`src/rtl/cache_req_scheduler.sv`:
```
// cache_req_scheduler: round-robin front end that issues one cache read at a time, stalls on double misses and returns results over valid/ready
module cache_req_scheduler #(
  parameter int ADDR_WIDTH = 11,
  parameter int DATA_WIDTH = 32,
  parameter int MEM_LAT    = 4,
  parameter int CNT_WIDTH  = 16
) (
  input  logic                  clk,
  input  logic                  rst,
  input  logic                  req0_valid,
  input  logic [ADDR_WIDTH-1:0] req0_addr,
  output logic                  req0_ready,
  input  logic                  req1_valid,
  input  logic [ADDR_WIDTH-1:0] req1_addr,
  output logic                  req1_ready,
  output logic                  rsp_valid,
  input  logic                  rsp_ready,
  output logic                  rsp_id,
  output logic [DATA_WIDTH-1:0] rsp_data,
  output logic                  rsp_l1_hit,
  output logic                  rsp_l2_hit,
  output logic                  cache_read,
  output logic [ADDR_WIDTH-1:0] cache_addr,
  input  logic [DATA_WIDTH-1:0] cache_read_data,
  input  logic                  cache_l1_hit,
  input  logic                  cache_l2_hit,
  output logic [CNT_WIDTH-1:0]  cnt_l1_hit,
  output logic [CNT_WIDTH-1:0]  cnt_l2_hit,
  output logic [CNT_WIDTH-1:0]  cnt_miss
);
  typedef enum logic [2:0] {IDLE, ISSUE, CAPTURE, MISS_WAIT, RESP} state_t;
  state_t state, state_nxt;
  logic [ADDR_WIDTH-1:0] addr_q;
  logic [DATA_WIDTH-1:0] data_q;
  logic [7:0] wait_q;
  logic id_q, last_grant, l1_q, l2_q, grant0, grant1, inc_l1, inc_l2, inc_miss;
  // grant in IDLE only; on a tie the requester that did not win last time goes
  always_comb begin
    grant0 = (state == IDLE) && req0_valid && (!req1_valid || last_grant);
    grant1 = (state == IDLE) && req1_valid && (!req0_valid || !last_grant);
  end
  // an L1 hit dominates when the cache reports both flags
  always_comb begin
    inc_l1   = (state == CAPTURE) && cache_l1_hit;
    inc_l2   = (state == CAPTURE) && !cache_l1_hit && cache_l2_hit;
    inc_miss = (state == CAPTURE) && !cache_l1_hit && !cache_l2_hit;
  end
  // next-state sequencing of the single outstanding request
  always_comb begin
    state_nxt = state;
    case (state)
      IDLE:      state_nxt = (grant0 || grant1) ? ISSUE : IDLE;
      ISSUE:     state_nxt = CAPTURE;
      CAPTURE:   state_nxt = (!inc_miss || MEM_LAT == 0) ? RESP : MISS_WAIT;
      MISS_WAIT: state_nxt = (wait_q == 8'd1) ? RESP : MISS_WAIT;
      RESP:      state_nxt = rsp_ready ? IDLE : RESP;
      default:   state_nxt = IDLE;
    endcase
  end
  // state, request latch, response holding registers and miss stall counter
  always_ff @(posedge clk or posedge rst) begin
    if (rst) begin
      state      <= IDLE;
      addr_q     <= '0;
      id_q       <= 1'b0;
      last_grant <= 1'b1;
      data_q     <= '0;
      l1_q       <= 1'b0;
      l2_q       <= 1'b0;
      wait_q     <= '0;
    end else begin
      state <= state_nxt;
      if (grant0 || grant1) begin
        addr_q     <= grant1 ? req1_addr : req0_addr;
        id_q       <= grant1;
        last_grant <= grant1;
      end
      if (state == CAPTURE) begin
        data_q <= cache_read_data;
        l1_q   <= cache_l1_hit;
        l2_q   <= inc_l2;
        wait_q <= 8'(MEM_LAT);
      end
      if (state == MISS_WAIT) wait_q <= wait_q - 8'd1;
    end
  end
  // saturating hit/miss statistics
  always_ff @(posedge clk or posedge rst) begin
    if (rst) begin
      cnt_l1_hit <= '0;
      cnt_l2_hit <= '0;
      cnt_miss   <= '0;
    end else begin
      if (inc_l1 && !(&cnt_l1_hit)) cnt_l1_hit <= cnt_l1_hit + CNT_WIDTH'(1);
      if (inc_l2 && !(&cnt_l2_hit)) cnt_l2_hit <= cnt_l2_hit + CNT_WIDTH'(1);
      if (inc_miss && !(&cnt_miss)) cnt_miss <= cnt_miss + CNT_WIDTH'(1);
    end
  end
  assign req0_ready = grant0;
  assign req1_ready = grant1;
  assign rsp_valid  = (state == RESP);
  assign rsp_id     = id_q;
  assign rsp_data   = data_q;
  assign rsp_l1_hit = l1_q;
  assign rsp_l2_hit = l2_q;
  assign cache_read = (state == ISSUE);
  assign cache_addr = addr_q;
endmodule

```
`config.mk`:
```
export PLATFORM = asap7
export DESIGN_NAME = cache_req_scheduler
export DESIGN_NICKNAME = d
export VERILOG_FILES = /design/src/rtl/cache_req_scheduler.sv
export SDC_FILE = /design/constraint.sdc
export NUM_CORES = 1
export LEC_CHECK = 0
export BUFFER_PORTS_ARGS = -buffer_cell BUFx2_ASAP7_75t_R
export CELL_PAD_IN_SITES_DETAIL_PLACEMENT = 0
export CELL_PAD_IN_SITES_GLOBAL_PLACEMENT = 1
export CORE_ASPECT_RATIO = 0.9
export CORE_UTILIZATION = 43
export CORNER = BC
export CTS_CLUSTER_SIZE = 20
export DETAILED_ROUTE_END_ITERATION = 16
export GPL_ROUTABILITY_DRIVEN = 0
export PLACE_DENSITY_LB_ADDON = 0.15
export REMOVE_ABC_BUFFERS = 1
export SYNTH_ARGS = -nofsm -noshare
export SYNTH_HDL_FRONTEND = slang
export SYNTH_SLANG_ARGS = --single-unit
```
`constraint.sdc`:
```
# times in ps, capacitances in fF
create_clock -name clk -period 370 [get_ports clk]
set_input_delay 0 -clock clk [delete_from_list [all_inputs] [get_ports clk]]
set_output_delay 0 -clock clk [all_outputs]
set_load 2 [all_outputs]
```
Word-level counts from Yosys, hierarchy flattened
Cells that the tools add are included.

Bits in registers: 106. Latch bits: 0. Memory bits (writable): 0. Bits in read-only memories: 0. Output and inout bits: 98. Word-level logic and storage cells: 55. Memories: 0.

Add/sub/neg operators: 4. Multiply operators: 0. Divide/modulo/power cells: 0. $lt $le $gt $ge: 0. Eq/ne operators: 5. Shift-type cells: 0. Mux-type cells: 8. Bitwise logic cells: 0. Reductions and logical operators: 27.

Operators by type and width (count): $add 16x1->16 const B (3); $reduce_and 16->1 (3); $mux 8 (2); $pmux 3 s5 (1); $logic_and 1x1->1 (11); $mux 11 (1); $mux 3 (3); $eq 8x1->1 const B (1); $logic_not 1->1 (8); $sub 8x1->8 const B (1); $eq 3x2->1 const B (2); $eq 3x1->1 const B (1); $eq 3x3->1 const B (1); $logic_not 3->1 (1); $logic_or 1x1->1 (3); $reduce_bool 2->1 (1); $mux 1 (1).

Longest topological paths before layout
Gate-level depths: netlist of run 1.

Depth in word-level cells: 6. Gate-level depth with buffers: 7. Gate-level depth less buffers: 4.

Least setup slack after synthesis of run 1
Ideal clock, no wire load.

Path kind: reg-to-reg. Start: register cnt_l2_hit[1]. End: register cnt_l2_hit[10]. Setup time: 14.7 ps. Arrival time: 191.7 ps. Data required time: 355.3 ps. Path slack: 163.6 ps. Stages on the path, launching flop included: 6. Path buffers: 1. Clock period less this slack: 206.4 ps. Cells stage by stage: DFFASRHQNx1 OR5x1 OR4x2 BUFx6f AND3x1 XNOR2x2.

Cells in the longest elaborated chain, start to end: 3.

RTL lines: start: declaration (line 28) `output logic [CNT_WIDTH-1:0] cnt_l2_hit,`; start signal: assignment (line 95) `if (inc_l2 && !(&cnt_l2_hit)) cnt_l2_hit <= cnt_l2_hit + CNT_WIDTH'(1);`; parallel branches: the longest is 3 deep, another holds $add 16x1->16.

Parallel ways; which one is timed is not known. A chain may end at the register's enable or synchronous reset.

Worst setup path in the final report of run 1
Start: register state[1]. End: output req1_ready.

Cells in the longest elaborated chain, start to end: 3.

RTL lines: start: declaration (line 32) `state_t state, state_nxt;`; start signal: assignment (line 72) `state <= state_nxt;`; $logic_not 3->1 (line 40) `grant1 = (state == IDLE) && req1_valid && (!req0_valid || !last_grant);`; $logic_and 1x1->1 (2 in a row) (line 40); end: declaration (line 15) `output logic req1_ready,`.

Every way passes these cells.

==> out/summary.json, run 1 <==
{
  "max-cap-violations": 0,
  "worstPathRequired_ps": 370,
  "antenna-diode-count": 0,
  "startpoint_type": "register",
  "path_max_fanout": 26,
  "timing.critical_path.arrival_ps": 283,
  "post-place-ws_ps": 121,
  "share_seq_of_total_power_pct": 46.9,
  "fin_crit_ps": 283,
  "yosys_warnings": 1,
  "synth-simple-area-share_pct": 19.9,
  "finalNetCount": 1038,
  "synth_top_flop_cell": "DFFASRHQNx1_ASAP7_75t_R",
  "synth_comb_area_leader": "simple AND/OR/NAND/NOR gates",
  "netSwitchingFraction_pct": 31.3,
  "yosys.area.top_type": "DFFASRHQNx1_ASAP7_75t_R",
  "detail_route.wirelength_mm": 1.85,
  "timing.critical_path.slowest_stage_cell": "OA211x2_ASAP7_75t_R",
  "ys_seq_area_share_pct": 50.1,
  "cts_tree": "done",
  "drt-vias-per-instance": 6.21,
  "groute.usage.overall_pct": 9.38,
  "max_slew.worst_pin.slew_ps": 160,
  "routed_length_on_m3_um": 924,
  "ys_ff_latch": 106,
  "die_h_um": 15.0,
  "clock_insertion_delay_at_the_later_pin_of_the_skew_report_ps": 50,
  "fmax_mhz": 3530,
  "p_per_area_nw_per_um2": 5640,
  "postSynth.asyncResetShare_pct": 100,
  "initial_utilization_pct": 44.0,
  "area_fraction_in_compound_gates_after_synthesis_pct": 12.8,
  "clock_power_share_pct": 39.3,
  "area_delta_synth_final_pct": 39.8,
  "crit_startpoint": "state[1]$_DFF_PP0_",
  "finalHoldViolations": 0,
  "cts.clk_slew.worst_paths_ps": 23,
  "synth_xor_area_share_pct": 7.74,
  "p_leak_uw": 0.0644,
  "cts_inserted_buffers": 9,
  "post_route_cells_drive_above_1_share_pct": 46.1,
  "syn_area_per_cell_um2": 0.147,
  "post-route-drc-count": 0,
  "final_period_utilization_pct": 76.6,
  "final.setup.worst_slack_ps": 86.8,
  "number_of_optimization_iterations_in_the_first_detailed_route_pass": 4,
  "via_count_of_the_first_global_routing_pass": 6618,
  "crit_path_end": "req1_ready",
  "detail_route.iter0.violations": 169,
  "cts_setup_buffers": 0,
  "crit_cells": 3,
  "combPwrFrac_pct": 13.7,
  "std_cell_rows": 47,
  "synth_top_cells_by_area": "DFFASRHQNx1_ASAP7_75t_R, INVx1_ASAP7_75t_R, XNOR2x2_ASAP7_75t_R",
  "vdd_drop_max_mv": 2.84,
  "final_max_slew_viol_count": 0,
  "fillCellCount": 1016,
  "pin_count_of_the_biggest_net_entering_global_routing": 45,
  "global_route.overflow_total": 0,
  "boundaryPins": 159,
  "ys_types": 32,
  "setup-violations-final": 0,
  "port_buffers": 158,
  "route.antenna.remaining_nets": 0,
  "die_x_um": 16.4,
  "timing.rr.start": "state[1]$_DFF_PP0_",
  "clock_tree.root_cell": "BUFx4_ASAP7_75t_R",
  "postSynthCellCount": 545,
  "status": "completed",
  "setup-tns-final_ps": 0,
  "hold_path.class": "input pin to register",
  "critPathMaxStageDelay_ps": 78,
  "dr_wl_m4_um": 181,
  "layout.cells.most_common_list": "BUFx2_ASAP7_75t_R, INVx1_ASAP7_75t_R, DFFASRHQNx1_ASAP7_75t_R, TIEHIx1_ASAP7_75t_R, OR3x1_ASAP7_75t_R",
  "critical_path.cell_chain": "AND3x1 -> OA211x2 -> BUFx2",
  "ctsResizeCount": 0,
  "r2r_cells": 5,
  "m2_length_um": 653,
  "finClkSkew_ps": 3.64,
  "dp_hpwl_mm": 1.26,
  "std_cell_core_area_um2": 182,
  "most_frequent_standard_cell_in_the_layout_excluding_fill_and_tap_cells": "BUFx2_ASAP7_75t_R",
  "grt_first_pass_wirelength_mm": 3.05,
  "endpoint_kind": "output port",
  "post_drt_wl_per_cell_um": 1.72,
  "die_area_um2": 245,
  "adder_and_majority_gate_portion_of_the_synthesized_area_pct": 0,
  "synth_top_area_share_pct": 50.1,
  "slew_headroom_pct": 50.2,
  "count_of_h_tree_levels_built_during_cts": 3,
  "critPathBufInv": 1,
  "vias": 6677,
  "grt_setup_unrepaired": "no",
  "power.net_switching_uw": 198,
  "cts_sinks": 106,
  "clk_path_buf_depth": 2,
  "ff2ff_setup_slack_ps": 103,
  "crit-reg2reg-capture": "cache_addr[7]$_DFFE_PP0P_",
  "critical_path.top_delay_family": "compound AO/OA/AOI/OAI gates",
  "critical_path_class": "register to output port",
  "p_int_uw": 434,
  "post_synthesis_cell_area_um2": 80.2
}
## kinds of logic (layout without fill, tap and decap cells)
logic type | after synthesis | after routing
simple gates | 165 | 165
buf+inv | 147 | 479
flops | 106 | 106
compound gates | 88 | 88
xor+xnor | 38 | 38
other cells | 1 | 106
## layout make-up
type / count / area [µm²] / area share [%]
Multi-Input combinational cell: 291 / 32.5 / 29.0
Timing Repair Buffer: 343 / 25.1 / 22.3
Tap cell: 94 / 2.74 / 2.44
Sequential cell: 106 / 40.2 / 35.8
Inverter: 120 / 5.26 / 4.69
Clock inverter: 5 / 0.437 / 0.390
Tie cell: 106 / 4.64 / 4.13
Clock buffer: 11 / 1.33 / 1.18
## registers in the layout, indices dropped and copies added (netlist names), 3 cells and up
| name | count |
|---|---|
| cache_addr | 11 |
| cnt_l1_hit | 16 |
| cnt_l2_hit | 16 |
| cnt_miss | 16 |
| rsp_data | 32 |
| state | 3 |
| wait_q | 8 |
## worst min path at each step
stage / startpoint / to / depth (start not counted)
after global routing: cache_l2_hit / cnt_miss[5]$_DFFE_PP0P_ / 4
final: cache_l2_hit / cnt_miss[5]$_DFFE_PP0P_ / 4
after floorplan: req1_addr[0] / cache_addr[0]$_DFFE_PP0P_ / 2
after global placement: req1_addr[2] / cache_addr[2]$_DFFE_PP0P_ / 3
after CTS: cache_l2_hit / cnt_miss[5]$_DFFE_PP0P_ / 4
after detailed placement: req1_addr[1] / cache_addr[1]$_DFFE_PP0P_ / 3
## tightest hold or removal path, delay by kind of cell
kind / cells / cell delay [ps]
and+or+nand+nor: 3 / 52
buffers and inverters: 1 / 13
## timing repair
action / CTS / global route
endpoints found under the hold margin: 92 / 1
hold buffers: 180 / 1
endpoints found under the setup margin: 0 / 0
## metal layers
metal  track usage [%]  vias to the layer above  share of wire, %
M4                3.52                       99               9.8
M7                   0                        -                 0
M6                   0                        0                 0
M3                18.9                      354                50
M1                   -                     2545                 -
M2                20.3                     3679                35
M5                3.31                        0               4.8
## per-stage QoR
stage | cells | hold slack (ps) | total power [µW] | utilization, % | instance area [µm²]
6_report | 1076 | 1.85 | 632 | 61.5 | 112
5_1_grt | 1076 | 1.49 | 653 | 61.5 | 112
4_1_cts | 1075 | 0.254 | 635 | 61.5 | 112
3_5_place_dp | 879 | 13.8 | 364 | 53.3 | 97.2
3_3_place_gp | 879 | 13.3 | 363 | 53.3 | 97.2
2_1_floorplan | 623 | 0.947 | 340 | - | 82.6
## cell usage after synthesis, types with 9 or more instances
cell and count:
AND2x2_ASAP7_75t_R 9, AND3x1_ASAP7_75t_R 17, AND4x1_ASAP7_75t_R 21, AOI211x1_ASAP7_75t_R 14, AOI21x1_ASAP7_75t_R 18, BUFx2_ASAP7_75t_R 18
DFFASRHQNx1_ASAP7_75t_R 106, INVx1_ASAP7_75t_R 120, NOR2x1_ASAP7_75t_R 16, OA21x2_ASAP7_75t_R 39, OR3x1_ASAP7_75t_R 45, OR4x1_ASAP7_75t_R 15
OR5x1_ASAP7_75t_R 11, XNOR2x2_ASAP7_75t_R 29
## power groups by stage
stage	Clock, µW	Sequential [µW]	Combinational, µW
6_report	249	297	86.8
2_1_floorplan	0	308	32.7
3_5_place_dp	0	306	57.1
3_3_place_gp	0	306	56.8
4_1_cts	253	297	85.9
5_1_grt	264	297	91.5
No activity file was read; power rests on OpenSTA's default activity.
==> inputs of run 2 (changes only) <==
Settings changed: CORE_UTILIZATION 43 to 39.
Clock period 370 ps to 250 ps, I/O delays scaled along.
==> out/summary.json, run 2 (synthesized netlist as in run 1, its figures left out) <==
{
  "status": "completed",
  "crit-reg2reg-capture": "cnt_l2_hit[13]$_DFFE_PP0P_",
  "groute.usage.overall": {"value": 8.64, "unit": "%", "change": "-0.73 points"},
  "initial_utilization": {"value": 39.4, "unit": "%", "change": "-4.6 points"},
  "std_cell_rows": {"value": 50, "change": "+6.4%"},
  "timing.critical_path.slowest_stage_cell": "NAND3x1_ASAP7_75t_R",
  "layout.cells.most_common_list": "BUFx2_ASAP7_75t_R, INVx1_ASAP7_75t_R, DFFASRHQNx1_ASAP7_75t_R, TIEHIx1_ASAP7_75t_R, OR3x1_ASAP7_75t_R",
  "multiInputGateArea": {"value": 32.5, "unit": "µm²", "change": "unchanged"},
  "fillCellCount": {"value": 1081, "change": "+6.4%"},
  "r2r_cells": {"value": 4, "change": "-1"},
  "final_cells": {"value": 1094, "change": "+1.7%"},
  "critPathMaxStageDelay": {"value": 64, "unit": "ps", "change": "-13 ps"},
  "pin_count_of_the_biggest_net_entering_global_routing": {"value": 36, "change": "-20%"},
  "number_of_optimization_iterations_in_the_first_detailed_route_pass": {"value": 4, "change": "unchanged"},
  "final.setup.worst_slack": {"value": 14.6, "unit": "ps", "change": "-72.1 ps"},
  "final_max_slew_viol_count": {"value": 0, "change": "unchanged"},
  "post-place-ws": {"value": 30.1, "unit": "ps", "change": "-90.7 ps"},
  "count_of_h_tree_levels_built_during_cts": {"value": 3, "change": "unchanged"},
  "via_count_of_the_first_global_routing_pass": {"value": 6431, "change": "-2.8%"},
  "route.antenna.remaining_nets": {"value": 0, "change": "unchanged"},
  "finalNetCount": {"value": 1050, "change": "+1.2%"},
  "cts_tree": "done",
  "area_delta_synth_final_pct": 41.4,
  "clock_insertion_delay_at_the_later_pin_of_the_skew_report": {"value": 52, "unit": "ps", "change": "+2 ps"},
  "post_route_cells_drive_above_1_share": {"value": 46.8, "unit": "%", "change": "+0.65 points"},
  "p_per_area": {"value": 8280, "unit": "nW/µm²", "change": "+47%"},
  "stdcell_area": {"value": 113, "unit": "µm²", "change": "+1.1%"},
  "dp_hpwl": {"value": 1.30, "unit": "mm", "change": "+2.7%"},
  "hold_path.class": "input pin to asynchronous set/reset pin",
  "post-route-drc-count": {"value": 0, "change": "unchanged"},
  "fmax_mhz": 4250,
  "endpoint_kind": "output port",
  "path_max_fanout": {"value": 14, "change": "-46%"},
  "critPathBufInv": {"value": 2, "change": "+1"},
  "post_drt_wl_per_cell": {"value": 1.71, "unit": "µm", "change": "-0.26%"},
  "timing.critical_path.arrival": {"value": 235, "unit": "ps", "change": "-48 ps"},
  "port_buffers": {"value": 158, "change": "unchanged"},
  "vias": {"value": 6659, "change": "-0.27%"},
  "slew_headroom": {"value": 66.2, "unit": "%", "change": "+16 points"},
  "cts_setup_buffers": {"value": 0, "change": "unchanged"},
  "p_leak": {"value": 0.0655, "unit": "µW", "change": "+1.7%"},
  "cts.clk_slew.worst_paths": {"value": 21, "unit": "ps", "change": "-2 ps"},
  "fin_crit_ps": 235,
  "most_frequent_standard_cell_in_the_layout_excluding_fill_and_tap_cells": "BUFx2_ASAP7_75t_R",
  "boundaryPins": {"value": 159, "change": "unchanged"},
  "critical_path_class": "register to output port",
  "global_route.overflow_total": {"value": 0, "change": "unchanged"},
  "setup-violations-final": {"value": 0, "change": "unchanged"},
  "cts_sinks": {"value": 106, "change": "unchanged"},
  "grt_first_pass_wirelength": {"value": 3.06, "unit": "mm", "change": "about the same"},
  "clock_tree.root_cell": "BUFx4_ASAP7_75t_R",
  "antenna-diode-count": {"value": 0, "change": "unchanged"},
  "timing.rr.start": "state[0]$_DFF_PP0_",
  "largest_register_ffs": {"value": 32, "change": "unchanged"},
  "die_x": {"value": 17.1, "unit": "µm", "change": "+4.4%"},
  "grt_setup_unrepaired": "no",
  "placed_cell_area": {"value": 98.2, "unit": "µm²", "change": "+1.1%"},
  "layout.area.seq": {"value": 40.2, "unit": "µm²", "change": "unchanged"},
  "critical_path.cell_chain": "NAND2x1 -> NAND3x1 -> INVx1 -> BUFx2",
  "worstPathRequired": {"value": 250, "unit": "ps", "change": "-120 ps"},
  "cts_inserted_buffers": {"value": 9, "change": "unchanged"},
  "max-cap-violations": {"value": 0, "change": "unchanged"},
  "final_util": {"value": 55.8, "unit": "%", "change": "-5.8 points"},
  "die_h": {"value": 15.6, "unit": "µm", "change": "+4.3%"},
  "detail_route.iter0.violations": {"value": 113, "change": "-33%"},
  "final_period_utilization_pct": 94.2,
  "critical_path.top_delay_family": "simple AND/OR/NAND/NOR gates",
  "finalHoldViolations": {"value": 0, "change": "unchanged"},
  "ff2ff_setup_slack": {"value": 23, "unit": "ps", "change": "-80 ps"},
  "die_area": {"value": 267, "unit": "µm²", "change": "+8.9%"},
  "std_cell_core_area": {"value": 203, "unit": "µm²", "change": "+12%"},
  "placed_instances": {"value": 894, "change": "+1.7%"},
  "startpoint_type": "register",
  "finClkSkew": {"value": 5.65, "unit": "ps", "change": "+2.01 ps"},
  "clk_path_buf_depth": {"value": 2, "change": "unchanged"},
  "max_slew.worst_pin.slew": {"value": 108, "unit": "ps", "change": "-51.5 ps"},
  "hold_ws": {"value": 4.14, "unit": "ps", "change": "+2.29 ps"},
  "detail_route.wirelength": {"value": 1.88, "unit": "mm", "change": "+1.4%"},
  "drt-vias-per-instance": {"value": 6.09, "change": "-1.9%"},
  "vdd_drop_max": {"value": 3.14, "unit": "mV", "change": "+11%"}
}
run 2: what timing repair did:
| action | in CTS | in global routing |
|---|---|---|
| endpoints found under the hold margin | 79 | 0 |
| hold buffers | 184 | 0 |
| resized for setup | 0 | 0 |
run 2: layer usage:
metal | routed length [µm] | part of all wire, % | GRT usage, % | vias up
M1 | - | - | - | 2567
M2 | 739 | 39 | 19.3 | 3644
M3 | 901 | 48 | 17.1 | 349
M4 | 155 | 8.3 | 3.57 | 97
M5 | 77 | 4.1 | 2.44 | 2
M6 | 2 | 0.11 | 0 | 0
M7 | 0 | 0 | 0 | -
run 2: how the worst max path moves through the flow:
stage	to	slack, ps	start	cells past startpoint
finish	req0_ready	15	last_grant$_DFFE_PP1P_	4
global route	req0_ready	1	last_grant$_DFFE_PP1P_	4
CTS	req0_ready	11	last_grant$_DFFE_PP1P_	4
detailed placement	cnt_l2_hit[13]$_DFFE_PP0P_	30	state[0]$_DFF_PP0_	4
global placement	cnt_l2_hit[14]$_DFFE_PP0P_	32	state[0]$_DFF_PP0_	4
floorplan	cnt_l2_hit[9]$_DFFE_PP0P_	-44	state[1]$_DFF_PP0_	4
run 2: per-stage QoR:
stage                     total power [µW]  TNS [ps]
after detailed placement               540         0
after CTS                              950         0
after global placement                 540         0
after floorplan                        504     -1233
after global routing                   976         0
final                                  939         0
run 2: layout make-up:
class | instances | share of cell area [%]
sequential | 106 | 35.4
multi-input combinational | 291 | 28.7
timing repair buffer | 355 | 23.0
inverter | 120 | 4.64
tie | 106 | 4.09
tap | 100 | 2.57
clock buffer | 13 | 1.35
clock inverter | 3 | 0.219
run 2: power by group:
part           switching, µW  total (µW)  internal [µW]  leakage (µW)
sequential              6.50         439            433        0.0119
combinational           64.3         132           67.5        0.0522
clock                    210         368            158       0.00141
total                    281         939            658        0.0655
run 2: worst register-to-register path, stage delays in order, from the launching register on:
cell	delay (ps)
DFFASRHQNx1_ASAP7_75t_R	62
AND2x2_ASAP7_75t_R	29
AND4x1_ASAP7_75t_R	58
AND5x1_ASAP7_75t_R	43
XNOR2x2_ASAP7_75t_R	22
